`config.mk`:
```
export PLATFORM = asap7
export DESIGN_NAME = fetch_sequencer
export DESIGN_NICKNAME = d
export VERILOG_FILES = /design/src/rtl/fetch_sequencer.sv
export SDC_FILE = /design/constraint.sdc
export NUM_CORES = 1
export LEC_CHECK = 0
export BUFFER_PORTS_ARGS = -buffer_cell BUFx2_ASAP7_75t_R
export CAP_MARGIN = 40
export CORE_ASPECT_RATIO = 1.5
export CORE_MARGIN = 1
export CORE_UTILIZATION = 54
export CORNER = TC
export DETAILED_ROUTE_END_ITERATION = 12
export PLACE_DENSITY = 0.94
export SLEW_MARGIN = 20
export SYNTH_ARGS = -nofsm -noshare
export SYNTH_HDL_FRONTEND = slang
export SYNTH_SLANG_ARGS = --single-unit
export TNS_END_PERCENT = 5
```
`constraint.sdc`:
```
# times in ps, capacitances in fF
create_clock -name clk -period 350 [get_ports clk]
set_input_delay 52.5 -clock clk [delete_from_list [all_inputs] [get_ports clk]]
set_output_delay 52.5 -clock clk [all_outputs]
set_load 2 [all_outputs]
```
`src/rtl/fetch_sequencer.sv`:
```
// fetch_sequencer: instruction-fetch control for the SIMD pipeline.
// Owns the PC, addresses the 64-entry instruction memory, and keeps the
// IF/ID stage register with a valid/ready handshake toward decode.
// A run fetches PCs 0..len-1 unless redirected, then pulses done once.
module fetch_sequencer #(
  parameter int PC_W    = 6,
  parameter int INSTR_W = 25,
  parameter int LEN_W   = 7
) (
  input  logic               clk,
  input  logic               reset,
  input  logic               start,
  input  logic [LEN_W-1:0]   prog_len,
  output logic [PC_W-1:0]    mem_addr,
  input  logic [INSTR_W-1:0] mem_data,
  output logic               id_valid,
  input  logic               id_ready,
  output logic [INSTR_W-1:0] id_instr,
  output logic [PC_W-1:0]    id_pc,
  input  logic               redirect_valid,
  input  logic [PC_W-1:0]    redirect_pc,
  output logic               busy,
  output logic               done,
  output logic [LEN_W-1:0]   fetch_count
);

  // Number of memory entries; also the clamp for prog_len and fetch_count.
  localparam logic [LEN_W-1:0] DEPTH = LEN_W'(2 ** PC_W);

  typedef enum logic [1:0] {
    S_IDLE,
    S_FETCH,
    S_DRAIN,
    S_DONE
  } state_t;

  // Current state registers.
  state_t             state;
  logic [PC_W-1:0]    pc;
  logic [LEN_W-1:0]   len_q;

  // Next-state values computed by the combinational process.
  state_t             state_n;
  logic [PC_W-1:0]    pc_n;
  logic [LEN_W-1:0]   len_n;
  logic               valid_n;
  logic [INSTR_W-1:0] instr_n;
  logic [PC_W-1:0]    id_pc_n;
  logic [LEN_W-1:0]   count_n;

  // Decoded events for the current cycle.
  logic               handshake;
  logic               adv;
  logic               redirect;
  logic               last_pc;
  logic               redirect_in_range;
  logic [LEN_W-1:0]   len_clamped;

  // The memory is addressed straight from the PC; status is decoded from state.
  assign mem_addr = pc;
  assign busy     = (state == S_FETCH) || (state == S_DRAIN);
  assign done     = (state == S_DONE);

  // Cycle events: a decode acceptance, a new fetch into IF/ID, and a live redirect.
  assign handshake         = id_valid && id_ready;
  assign adv               = (state == S_FETCH) && (!id_valid || id_ready) && !redirect_valid;
  assign redirect          = redirect_valid && busy;
  assign last_pc           = (LEN_W'(pc) == len_q - LEN_W'(1));
  assign redirect_in_range = (LEN_W'(redirect_pc) < len_q);
  assign len_clamped       = (prog_len > DEPTH) ? DEPTH : prog_len;

  // Next-state and next-datapath logic for the fetch FSM.
  always_comb begin
    // NOTE: every signal written here gets a default first so no path leaves it
    // unassigned; an unassigned path would infer a latch.
    state_n = state;
    pc_n    = pc;
    len_n   = len_q;
    valid_n = id_valid;
    instr_n = id_instr;
    id_pc_n = id_pc;
    count_n = fetch_count;

    // Accepted instructions are counted unless squashed by a redirect.
    if (handshake && !redirect_valid && (fetch_count != DEPTH)) begin
      count_n = fetch_count + LEN_W'(1);
    end

    unique case (state)
      S_IDLE: begin
        if (start) begin
          len_n   = len_clamped;
          pc_n    = '0;
          count_n = '0;
          state_n = (len_clamped == '0) ? S_DONE : S_FETCH;
        end
      end

      S_FETCH: begin
        if (redirect) begin
          // Squash whatever sits in IF/ID and restart or end the run.
          valid_n = 1'b0;
          if (redirect_in_range) begin
            pc_n    = redirect_pc;
            state_n = S_FETCH;
          end else begin
            state_n = S_DONE;
          end
        end else if (adv) begin
          instr_n = mem_data;
          id_pc_n = pc;
          valid_n = 1'b1;
          // The final PC is held rather than incremented, so 63 never wraps.
          if (last_pc) begin
            state_n = S_DRAIN;
          end else begin
            pc_n = pc + PC_W'(1);
          end
        end else if (handshake) begin
          valid_n = 1'b0;
        end
      end

      S_DRAIN: begin
        if (redirect) begin
          valid_n = 1'b0;
          if (redirect_in_range) begin
            pc_n    = redirect_pc;
            state_n = S_FETCH;
          end else begin
            state_n = S_DONE;
          end
        end else if (!id_valid || handshake) begin
          // The last instruction has left IF/ID; finish the run.
          valid_n = 1'b0;
          state_n = S_DONE;
        end
      end

      S_DONE: begin
        // done is high for this single cycle; any start here is ignored.
        state_n = S_IDLE;
      end

      default: begin
        state_n = S_IDLE;
      end
    endcase
  end

  // State and IF/ID register update with synchronous active-high reset.
  always_ff @(posedge clk) begin
    // NOTE: sequential state uses non-blocking assignments so every register
    // samples the pre-edge values regardless of statement order.
    if (reset) begin
      state       <= S_IDLE;
      pc          <= '0;
      len_q       <= '0;
      id_valid    <= 1'b0;
      id_instr    <= '0;
      id_pc       <= '0;
      fetch_count <= '0;
    end else begin
      state       <= state_n;
      pc          <= pc_n;
      len_q       <= len_n;
      id_valid    <= valid_n;
      id_instr    <= instr_n;
      id_pc       <= id_pc_n;
      fetch_count <= count_n;
    end
  end

endmodule
```
==> impl_metrics.ini, run 1 <==
[logic_synthesis]
netlist-cell-type-count = 41
syn_inst = 354
ys_warn_count = 1
yosysTopAreaCell = DFFHQNx1
synth_top_area_share_pct = 35.8
ys_seq_area_share_pct = 35.8
synth_area_leaders = DFFHQNx1 36%, OA211x2 10%, OR2x2 6.2%
synth_ff_type = DFFHQNx1
synth_common_cells = 61 x INVx1, 54 x DFFHQNx1, 39 x OA211x2, 31 x OR2x2
netlist_area_um2 = 44.0
async_reset_ff_share_pct = 0
synth_seq_cells = 54
syn_nets = 397
synth.most_common_cell = INVx1
syn-mean-instance-area_um2 = 0.124

[cells_and_area]
synthToLayoutAreaGrowth_pct = 17.5
diodes = 0
fin_util_pct = 65.6
fillers = 383
multi_input_area_um2 = 23.3
stdcell_area_um2 = 51.7
drive_gt1_share_pct = 50.8
seqCellArea_um2 = 15.7
nNetsFinal = 471

[place]
pre_cts_ws_ps = 38.3
port_buffers = 89
placed_cell_area_um2 = 50.9
gp_congestion = 0.536
dp.final_hpwl_um = 704

[critical_path]
r2r_end = id_instr[8]
startpoint_type = register
cp-end-kind = register
r2r_setup_slack_ps = 38
cp.required_ps = 409
crit_fanout = 25
ff2ff_path_depth = 5
r2r_start = state[0]
cp.arrival_ps = 370
critPathKind = reg -> reg

[power]
p_leak_nw = 48.0
p_int_mw = 0.295
p_clk_share_pct = 22.4
ir_worst_vdd_uv = 2550
total_power_mw = 0.431
seqPwrFrac_pct = 49.2
swShare_pct = 31.5
power.switching_mw = 0.136
p_per_area_nw_per_um2 = 8330
p_comb_share_pct = 28.4

[route]
wirelength_um = 878
vias = 3327
drt-vias-per-instance = 6.54
detail_route.first_pass.iterations = 4
drc = 0
wire_per_inst_um = 1.72
ant_nets = 0
drtIter0Drc = 70

[sta]
max-slew-margin-rel_pct = 51.1
fin_tns_setup_ps = 0
fmax_mhz = 3210
fin_crit_sh_pct = 89.1
min_period_ps = 312
final-hold-violation-count = 0
skew_ps = 4.81
rsz0062_at_grt = no
setup_viol = 0
finalMaxSlewViolations = 0
worst_slew_pin_slew_ps = 157
setup_ws_ps = 38.1

[global_routing]
grt_pass1_wl_um = 1440
grt-ovfl-total = 0
grt_pass1_vias = 3217
grt_max_degree = 38
grt_usage_pct = 8.92

[cts]
cts_buffers = 5
cts_setup_buffers = 0
clk_pin_slew_ps = 31
insertion_delay_ps = 61
clock_sinks = 54
cts_root_buf = BUFx4
h-tree-depth = 2
cts_resized = 0
clk_path_buf_depth = 2
cts_tree = built
holdBufCountCts = 0

[worst_hold_path]
holdPathEnd = len_q[1]
hp-start = prog_len[1]
hold_path.class = in -> reg
holdPathStages = 2

[floorplanning]
io-pin-count = 90
dieArea_um2 = 122
dieWidth_um = 9.37
start_util_pct = 55.8
core_area_um2 = 78.7
rows = 40
die_h_um = 13.0

[run_status]
status = finished, final reports clean

[flow_run]
drv_cap = 0
==> final cells by class <==
type,instances,area share (%)
Clock buffer,5,0.988
Clock inverter,3,0.593
Inverter,62,5.28
Multi-Input combinational cell,213,45.1
Sequential cell,54,30.5
Tap cell,80,4.51
Timing Repair Buffer,92,13.1
==> cell families (layout without fill, tap and decap cells) <==
logic type | Yosys count | after routing | synth area share (%)
AO/OA/AOI/OAI | 100 | 100 | 27.0
XOR/XNOR | 15 | 15 | 5.57
buffers and inverters | 87 | 162 | 11.2
flip-flops | 54 | 54 | 35.8
AND/OR/NAND/NOR | 98 | 98 | 20.4
==> worst max path at each step <==
stage / slack, ps / end / startpoint / cells past startpoint
global placement: 43 / id_instr[3] / redirect_valid / 5
floorplan: 70 / mem_addr[5] / len_q[1] / 6
global route: 27 / id_instr[7] / state[1] / 5
finish: 38 / id_instr[8] / state[0] / 5
CTS: 38 / id_instr[8] / state[0] / 5
detailed placement: 38 / id_instr[8] / redirect_valid / 5
==> critical path, stage by stage, from the launching register on <==
cell	delay [ps]
DFFHQNx1	58
BUFx3	30
OR3x1	53
AO21x1	81
OR2x2	46
OA211x2	36
==> layout by cell type, fill, tap and decap left out, types with 8 or more instances in the layout <==
| cell | netlist | routed |
|---|---|---|
| OR2x2 | 31 | 31 |
| OA21x2 | 16 | 16 |
| AND2x2 | 8 | 8 |
| OR3x1 | 11 | 11 |
| AND3x1 | 15 | 15 |
| AO21x1 | 9 | 9 |
| DFFHQNx1 | 54 | 54 |
| OA211x2 | 39 | 39 |
| INVx1 | 61 | 61 |
| OAI21x1 | 12 | 12 |
| BUFx2 | 12 | 89 |
| NAND2x1 | 16 | 16 |
==> sequential cells by signal, indices dropped and copies added (netlist names) <==
signal / cells
id_valid: 1
id_instr: 25
state: 2
len_q: 7
mem_addr: 6
fetch_count: 7
id_pc: 6
==> metrics by stage <==
step / cells / hold WS [ps]
2_1_floorplan: 354 / 62.9
3_3_place_gp: 501 / 69.5
3_5_place_dp: 501 / 72.0
4_1_cts: 509 / 11.0
5_1_grt: 509 / 8.94
6_report: 509 / 11.7
==> layer usage <==
layer / wire length, µm / part of all wire (%) / vias up / GRT usage, %
M7: 0 / 0 / - / 0
M6: 0 / 0 / 0 / 0
M5: 26 / 3.0 / 0 / 2.35
M4: 113 / 13 / 30 / 3.42
M2: 300 / 34 / 1737 / 18.3
M3: 437 / 50 / 223 / 19.2
M1: - / - / 1337 / -
==> power groups by stage <==
stage	Sequential, mW	Combinational (mW)	Clock [mW]
floorplan	0.214	0.103	0
global placement	0.219	0.120	0
detailed placement	0.220	0.123	0
CTS	0.212	0.123	0.0974
global route	0.212	0.128	0.102
finish	0.212	0.122	0.0965
Power figures use the tool's default switching activity.
==> inputs of run 2 (changes only) <==
--- a/config.mk
+++ b/config.mk
@@ -13,6 +13,7 @@
 export CORNER = TC
 export DETAILED_ROUTE_END_ITERATION = 12
 export PLACE_DENSITY = 0.94
+export SETUP_SLACK_MARGIN = 40.0
 export SLEW_MARGIN = 20
 export SYNTH_ARGS = -nofsm -noshare
 export SYNTH_HDL_FRONTEND = slang
==> run 2 against run 1 <==
  * Cell area about the same
  * Sequential share of layout area is essentially flat
  * Sequential power about the same
  * Power about the same
  * Die area unchanged
  * Largest cell class unchanged
  * Maximum frequency is 2.5% higher
  * Sequential cell count unchanged
  * Critical path type unchanged
  * Clock-buffer cell count stayed put
  * Core utilization barely moved
  * Clock power is essentially flat
  * Highest routed layer unchanged
  * Hold slack is the same
==> impl_metrics.ini, run 2 (same netlist as run 1, synthesis figures left out) <==
[cts]
clock_sinks = 54
cts_setup_buffers = 0
clk_pin_slew_ps = 33
cts_tree = built
clk_path_buf_depth = 2
insertion_delay_ps = 61
cts_resized = 1
h-tree-depth = 2
cts_buffers = 5
cts_root_buf = BUFx4
holdBufCountCts = 0

[critical_path]
critPathLaunch = mem_addr[2]
cp-end-kind = register
r2r_setup_slack_ps = 46
crit_top_cell = OA211x2
cp.required_ps = 399
ff2ff_path_depth = 6
worstSetupEndpoint = state[0]
crit_cells = 6
critPathKind = reg -> reg
r2r_end = state[0]
cpMaxStageDelayCell = DFFHQNx1
cp.arrival_ps = 353
slowest_delay_ps = 85
r2r_start = mem_addr[2]
crit_fanout = 7
path_buf_inv = 0
startpoint_type = register
crit_path_cell_trace = XOR2x2, XNOR2x2, OA211x2, NAND3x1, OA21x2, OA211x2
critPathTopFamily = compound AO/OA/AOI/OAI gates

[cells_and_area]
reg_top3 = id_instr: 25 flops, fetch_count: 7 flops, len_q: 7 flops
diodes = 0
drive_gt1_share_pct = 51.0
synthToLayoutAreaGrowth_pct = 17.6
largest_reg_flops = 25
nNetsFinal = 471
layout_common_cells = 89 x BUFx2, 61 x INVx1, 54 x DFFHQNx1
mostFrequentLayoutCell = BUFx2
top_register = id_instr

[sta]
fin_tns_setup_ps = 0
rsz0062_at_grt = no
skew_ps = 4.81
finalMaxSlewViolations = 0
final-hold-violation-count = 0
min_period_ps = 304
worst_slew_pin_slew_ps = 129
fin_crit_sh_pct = 86.9
fmax_mhz = 3290
setup_viol = 0
max-slew-margin-rel_pct = 59.7

[floorplanning]
die_h_um = 13.0
core_area_um2 = 78.7
rows = 40
dieArea_um2 = 122
dieWidth_um = 9.37
io-pin-count = 90
start_util_pct = 55.8

[route]
drtIter0Drc = 70
wire_per_inst_um = 1.72
vias = 3327
detail_route.first_pass.iterations = 4
wirelength_um = 878
drt-vias-per-instance = 6.54
ant_nets = 0
drc = 0

[global_routing]
grt_pass1_wl_um = 1440
grt-ovfl-total = 0
grt_max_degree = 38
grt_pass1_vias = 3217
grt_usage_pct = 8.92

[place]
port_buffers = 89
gp_congestion = 0.536
dp.final_hpwl_um = 704

[power]
ir_worst_vdd_uv = 2550
total_power_mw = 0.430
p_leak_nw = 48.0
p_per_area_nw_per_um2 = 8330

[flow_run]
drv_cap = 0

[worst_hold_path]
hold_path.class = in -> reg

[run_status]
status = finished, final reports clean
## run 2: power breakdown
| part | internal [mW] | total, mW | switching [mW] |
|---|---|---|---|
| sequential | 0.201 | 0.212 | 0.0102 |
| combinational | 0.0617 | 0.122 | 0.0606 |
| clock | 0.0318 | 0.0965 | 0.0647 |
| total | 0.295 | 0.430 | 0.136 |
## run 2: worst reg2reg max path: cells and delay by family (launching register included)
kind,cells,stage delay (ps)
AND/OR/NAND/NOR,1,30
flip-flops,1,85
XOR/XNOR,2,83
AO/OA/AOI/OAI,3,95
## run 2: worst min-delay path by stage
stage	from	to	slack, ps	cells past startpoint
6_report	prog_len[1]	len_q[1]	12	2
5_1_grt	prog_len[1]	len_q[1]	9	2
4_1_cts	prog_len[2]	len_q[2]	11	2
3_5_place_dp	fetch_count[6]	fetch_count[6]	72	2
3_3_place_gp	fetch_count[6]	fetch_count[6]	69	2
2_1_floorplan	prog_len[3]	len_q[3]	63	1
## run 2: per-layer routing
metal / vias to the layer above / routed length [µm] / GRT usage [%]
M5: 0 / 26 / 2.35
M1: 1337 / - / -
M6: 0 / 0 / 0
M4: 30 / 113 / 3.42
M7: - / 0 / 0
M2: 1737 / 300 / 18.3
M3: 223 / 437 / 19.2
## run 2: cell type report
| cell class | instances | area [µm²] |
|---|---|---|
| Fill cell | 385 | 27.0 |
| Multi-Input combinational cell | 213 | 23.3 |
| Sequential cell | 54 | 15.7 |
| Timing Repair Buffer | 92 | 6.75 |
| Inverter | 62 | 2.73 |
| Tap cell | 80 | 2.33 |
| Clock buffer | 5 | 0.510 |
| Clock inverter | 3 | 0.306 |
## run 2: stage by stage
step	worst slack [ps]	cell area [µm²]	hold slack, ps	std cells	util, %
after global placement	42.7	50.9	69.5	501	64.6
after global routing	41.4	51.7	8.94	509	65.6
after CTS	49.7	51.7	11.0	509	65.6
after detailed placement	38.3	50.9	72.0	501	64.6
after floorplan	70.1	44.0	62.9	354	-
final	45.8	51.7	11.7	509	65.6
==> inputs of run 3 (changes only) <==
--- a/config.mk
+++ b/config.mk
@@ -6,13 +6,13 @@
 export NUM_CORES = 1
 export LEC_CHECK = 0
 export BUFFER_PORTS_ARGS = -buffer_cell BUFx2_ASAP7_75t_R
-export CAP_MARGIN = 40
 export CORE_ASPECT_RATIO = 1.5
 export CORE_MARGIN = 1
 export CORE_UTILIZATION = 54
 export CORNER = TC
 export DETAILED_ROUTE_END_ITERATION = 12
-export PLACE_DENSITY = 0.94
+export GPL_ROUTABILITY_DRIVEN = 1
+export PLACE_DENSITY = 0.81
 export SETUP_SLACK_MARGIN = 40.0
 export SLEW_MARGIN = 20
 export SYNTH_ARGS = -nofsm -noshare
==> run 3 against run 2 <==
  * Register-to-register slack barely moved
  * Combinational power about the same
  * Via count grew 0.15%
==> impl_metrics.ini, run 3 (same netlist as run 1, synthesis figures left out) <==
[floorplanning]
io-pin-count = 90
rows = 40
start_util_pct = 55.8
dieArea_um2 = 122
die_h_um = 13.0
dieWidth_um = 9.37
core_area_um2 = 78.7

[cts]
cts_root_buf = BUFx4
cts_setup_buffers = 0
cts_resized = 0
clk_path_buf_depth = 2
clk_pin_slew_ps = 32
h-tree-depth = 2
cts_tree = built
insertion_delay_ps = 61
cts_buffers = 5
holdBufCountCts = 0
clock_sinks = 54

[critical_path]
r2r_setup_slack_ps = 47
crit_cells = 6
critPathTopFamily = simple AND/OR/NAND/NOR gates
crit_path_cell_trace = AND4x2, AND3x1, OA222x2, AO31x2, AND3x1, AO21x2
critPathKind = reg -> reg
cp.required_ps = 399
slowest_delay_ps = 80
ff2ff_path_depth = 6
critPathLaunch = len_q[0]
cpMaxStageDelayCell = DFFHQNx1
startpoint_type = register
r2r_end = mem_addr[5]
worstSetupEndpoint = mem_addr[5]
cp.arrival_ps = 352
cp-end-kind = register
crit_top_cell = AND3x1
crit_fanout = 8
path_buf_inv = 0
r2r_start = len_q[0]

[sta]
skew_ps = 4.58
finalMaxSlewViolations = 0
final-hold-violation-count = 0
worst_slew_pin_slew_ps = 97.2
setup_viol = 0
fmax_mhz = 3300
rsz0062_at_grt = no
fin_tns_setup_ps = 0
min_period_ps = 303
fin_crit_sh_pct = 86.6
max-slew-margin-rel_pct = 69.6

[flow_run]
drv_cap = 0

[route]
vias = 3332
drt-vias-per-instance = 6.50
drtIter0Drc = 74
wire_per_inst_um = 1.69
ant_nets = 0
detail_route.first_pass.iterations = 4
wirelength_um = 865
drc = 0

[power]
p_clk_share_pct = 27.0
p_per_area_nw_per_um2 = 8750
seqPwrFrac_pct = 46.1
swShare_pct = 28.9
p_int_mw = 0.326
p_comb_share_pct = 26.9
ir_worst_vdd_uv = 3050
p_leak_nw = 49.5
power.switching_mw = 0.133

[cells_and_area]
layout_common_cells = 89 x BUFx2, 61 x INVx1, 54 x DFFHQNx1
drive_gt1_share_pct = 51.5
nNetsFinal = 475
stdcell_area_um2 = 52.5
mostFrequentLayoutCell = BUFx2
largest_reg_flops = 25
synthToLayoutAreaGrowth_pct = 19.5
reg_top3 = id_instr: 25 flops, fetch_count: 7 flops, len_q: 7 flops
diodes = 0
top_register = id_instr
final_cells = 513

[global_routing]
grt-ovfl-total = 0
grt_pass1_wl_um = 1410
grt_pass1_vias = 3160
grt_usage_pct = 8.72
grt_max_degree = 26

[place]
dp.final_hpwl_um = 680
port_buffers = 89
gp_congestion = 0.544
dp_cells = 505
placed_cell_area_um2 = 51.3

[worst_hold_path]
hold_path.class = in -> reg

[run_status]
status = finished, final reports clean
## run 3: cell count changes in the layout (fill, tap and decap cells not counted)
cell / before / now
INVx5: 3 / 0
BUFx3: 3 / 5
BUFx6f: 0 / 2
BUFx24: 0 / 1
BUFx4f: 0 / 1
INVx6: 0 / 1
## run 3: routing by layer
layer | track usage [%] | wire length, µm
M7 | 0 | 0
M3 | 18.6 | 430
M5 | 2.84 | 33
M4 | 3.39 | 83
M6 | 0 | 0
M2 | 17.5 | 317
## run 3: how the worst min path moves through the flow
stage | cells after the start | end | from | slack [ps]
2_1_floorplan | 1 | len_q[3] | prog_len[3] | 63
3_3_place_gp | 2 | fetch_count[6] | fetch_count[6] | 69
3_5_place_dp | 2 | fetch_count[6] | fetch_count[6] | 71
4_1_cts | 2 | len_q[0] | prog_len[0] | 12
5_1_grt | 2 | len_q[2] | prog_len[2] | 10
6_report | 2 | len_q[0] | prog_len[0] | 12
## run 3: power by group through the flow
| stage | Sequential, mW | Combinational [mW] | Clock [mW] |
|---|---|---|---|
| 6_report | 0.212 | 0.124 | 0.124 |
| 3_3_place_gp | 0.220 | 0.122 | 0 |
| 2_1_floorplan | 0.214 | 0.103 | 0 |
| 5_1_grt | 0.213 | 0.130 | 0.129 |
| 3_5_place_dp | 0.220 | 0.124 | 0 |
| 4_1_cts | 0.212 | 0.124 | 0.125 |
## run 3: final cells by class
cell class              count  area [µm²]
clock buffers               7        1.06
inverters                  62        2.73
fillers                   453        26.2
well taps                  80        2.33
multi-input cells         213        23.3
repair buffers             96        7.22
clock inverters             1       0.117
flip-flops and latches     54        15.7
## run 3: metrics by stage
step                util [%]  setup slack, ps  hold WS, ps  power [mW]
finish                  66.7             46.9         11.7       0.459
floorplan                  -             70.1         62.9       0.317
global route            66.7             41.0         9.94       0.472
global placement        65.2             51.5         69.5       0.342
detailed placement      65.2             43.4         71.1       0.344
CTS                     66.7             40.1         11.6       0.461
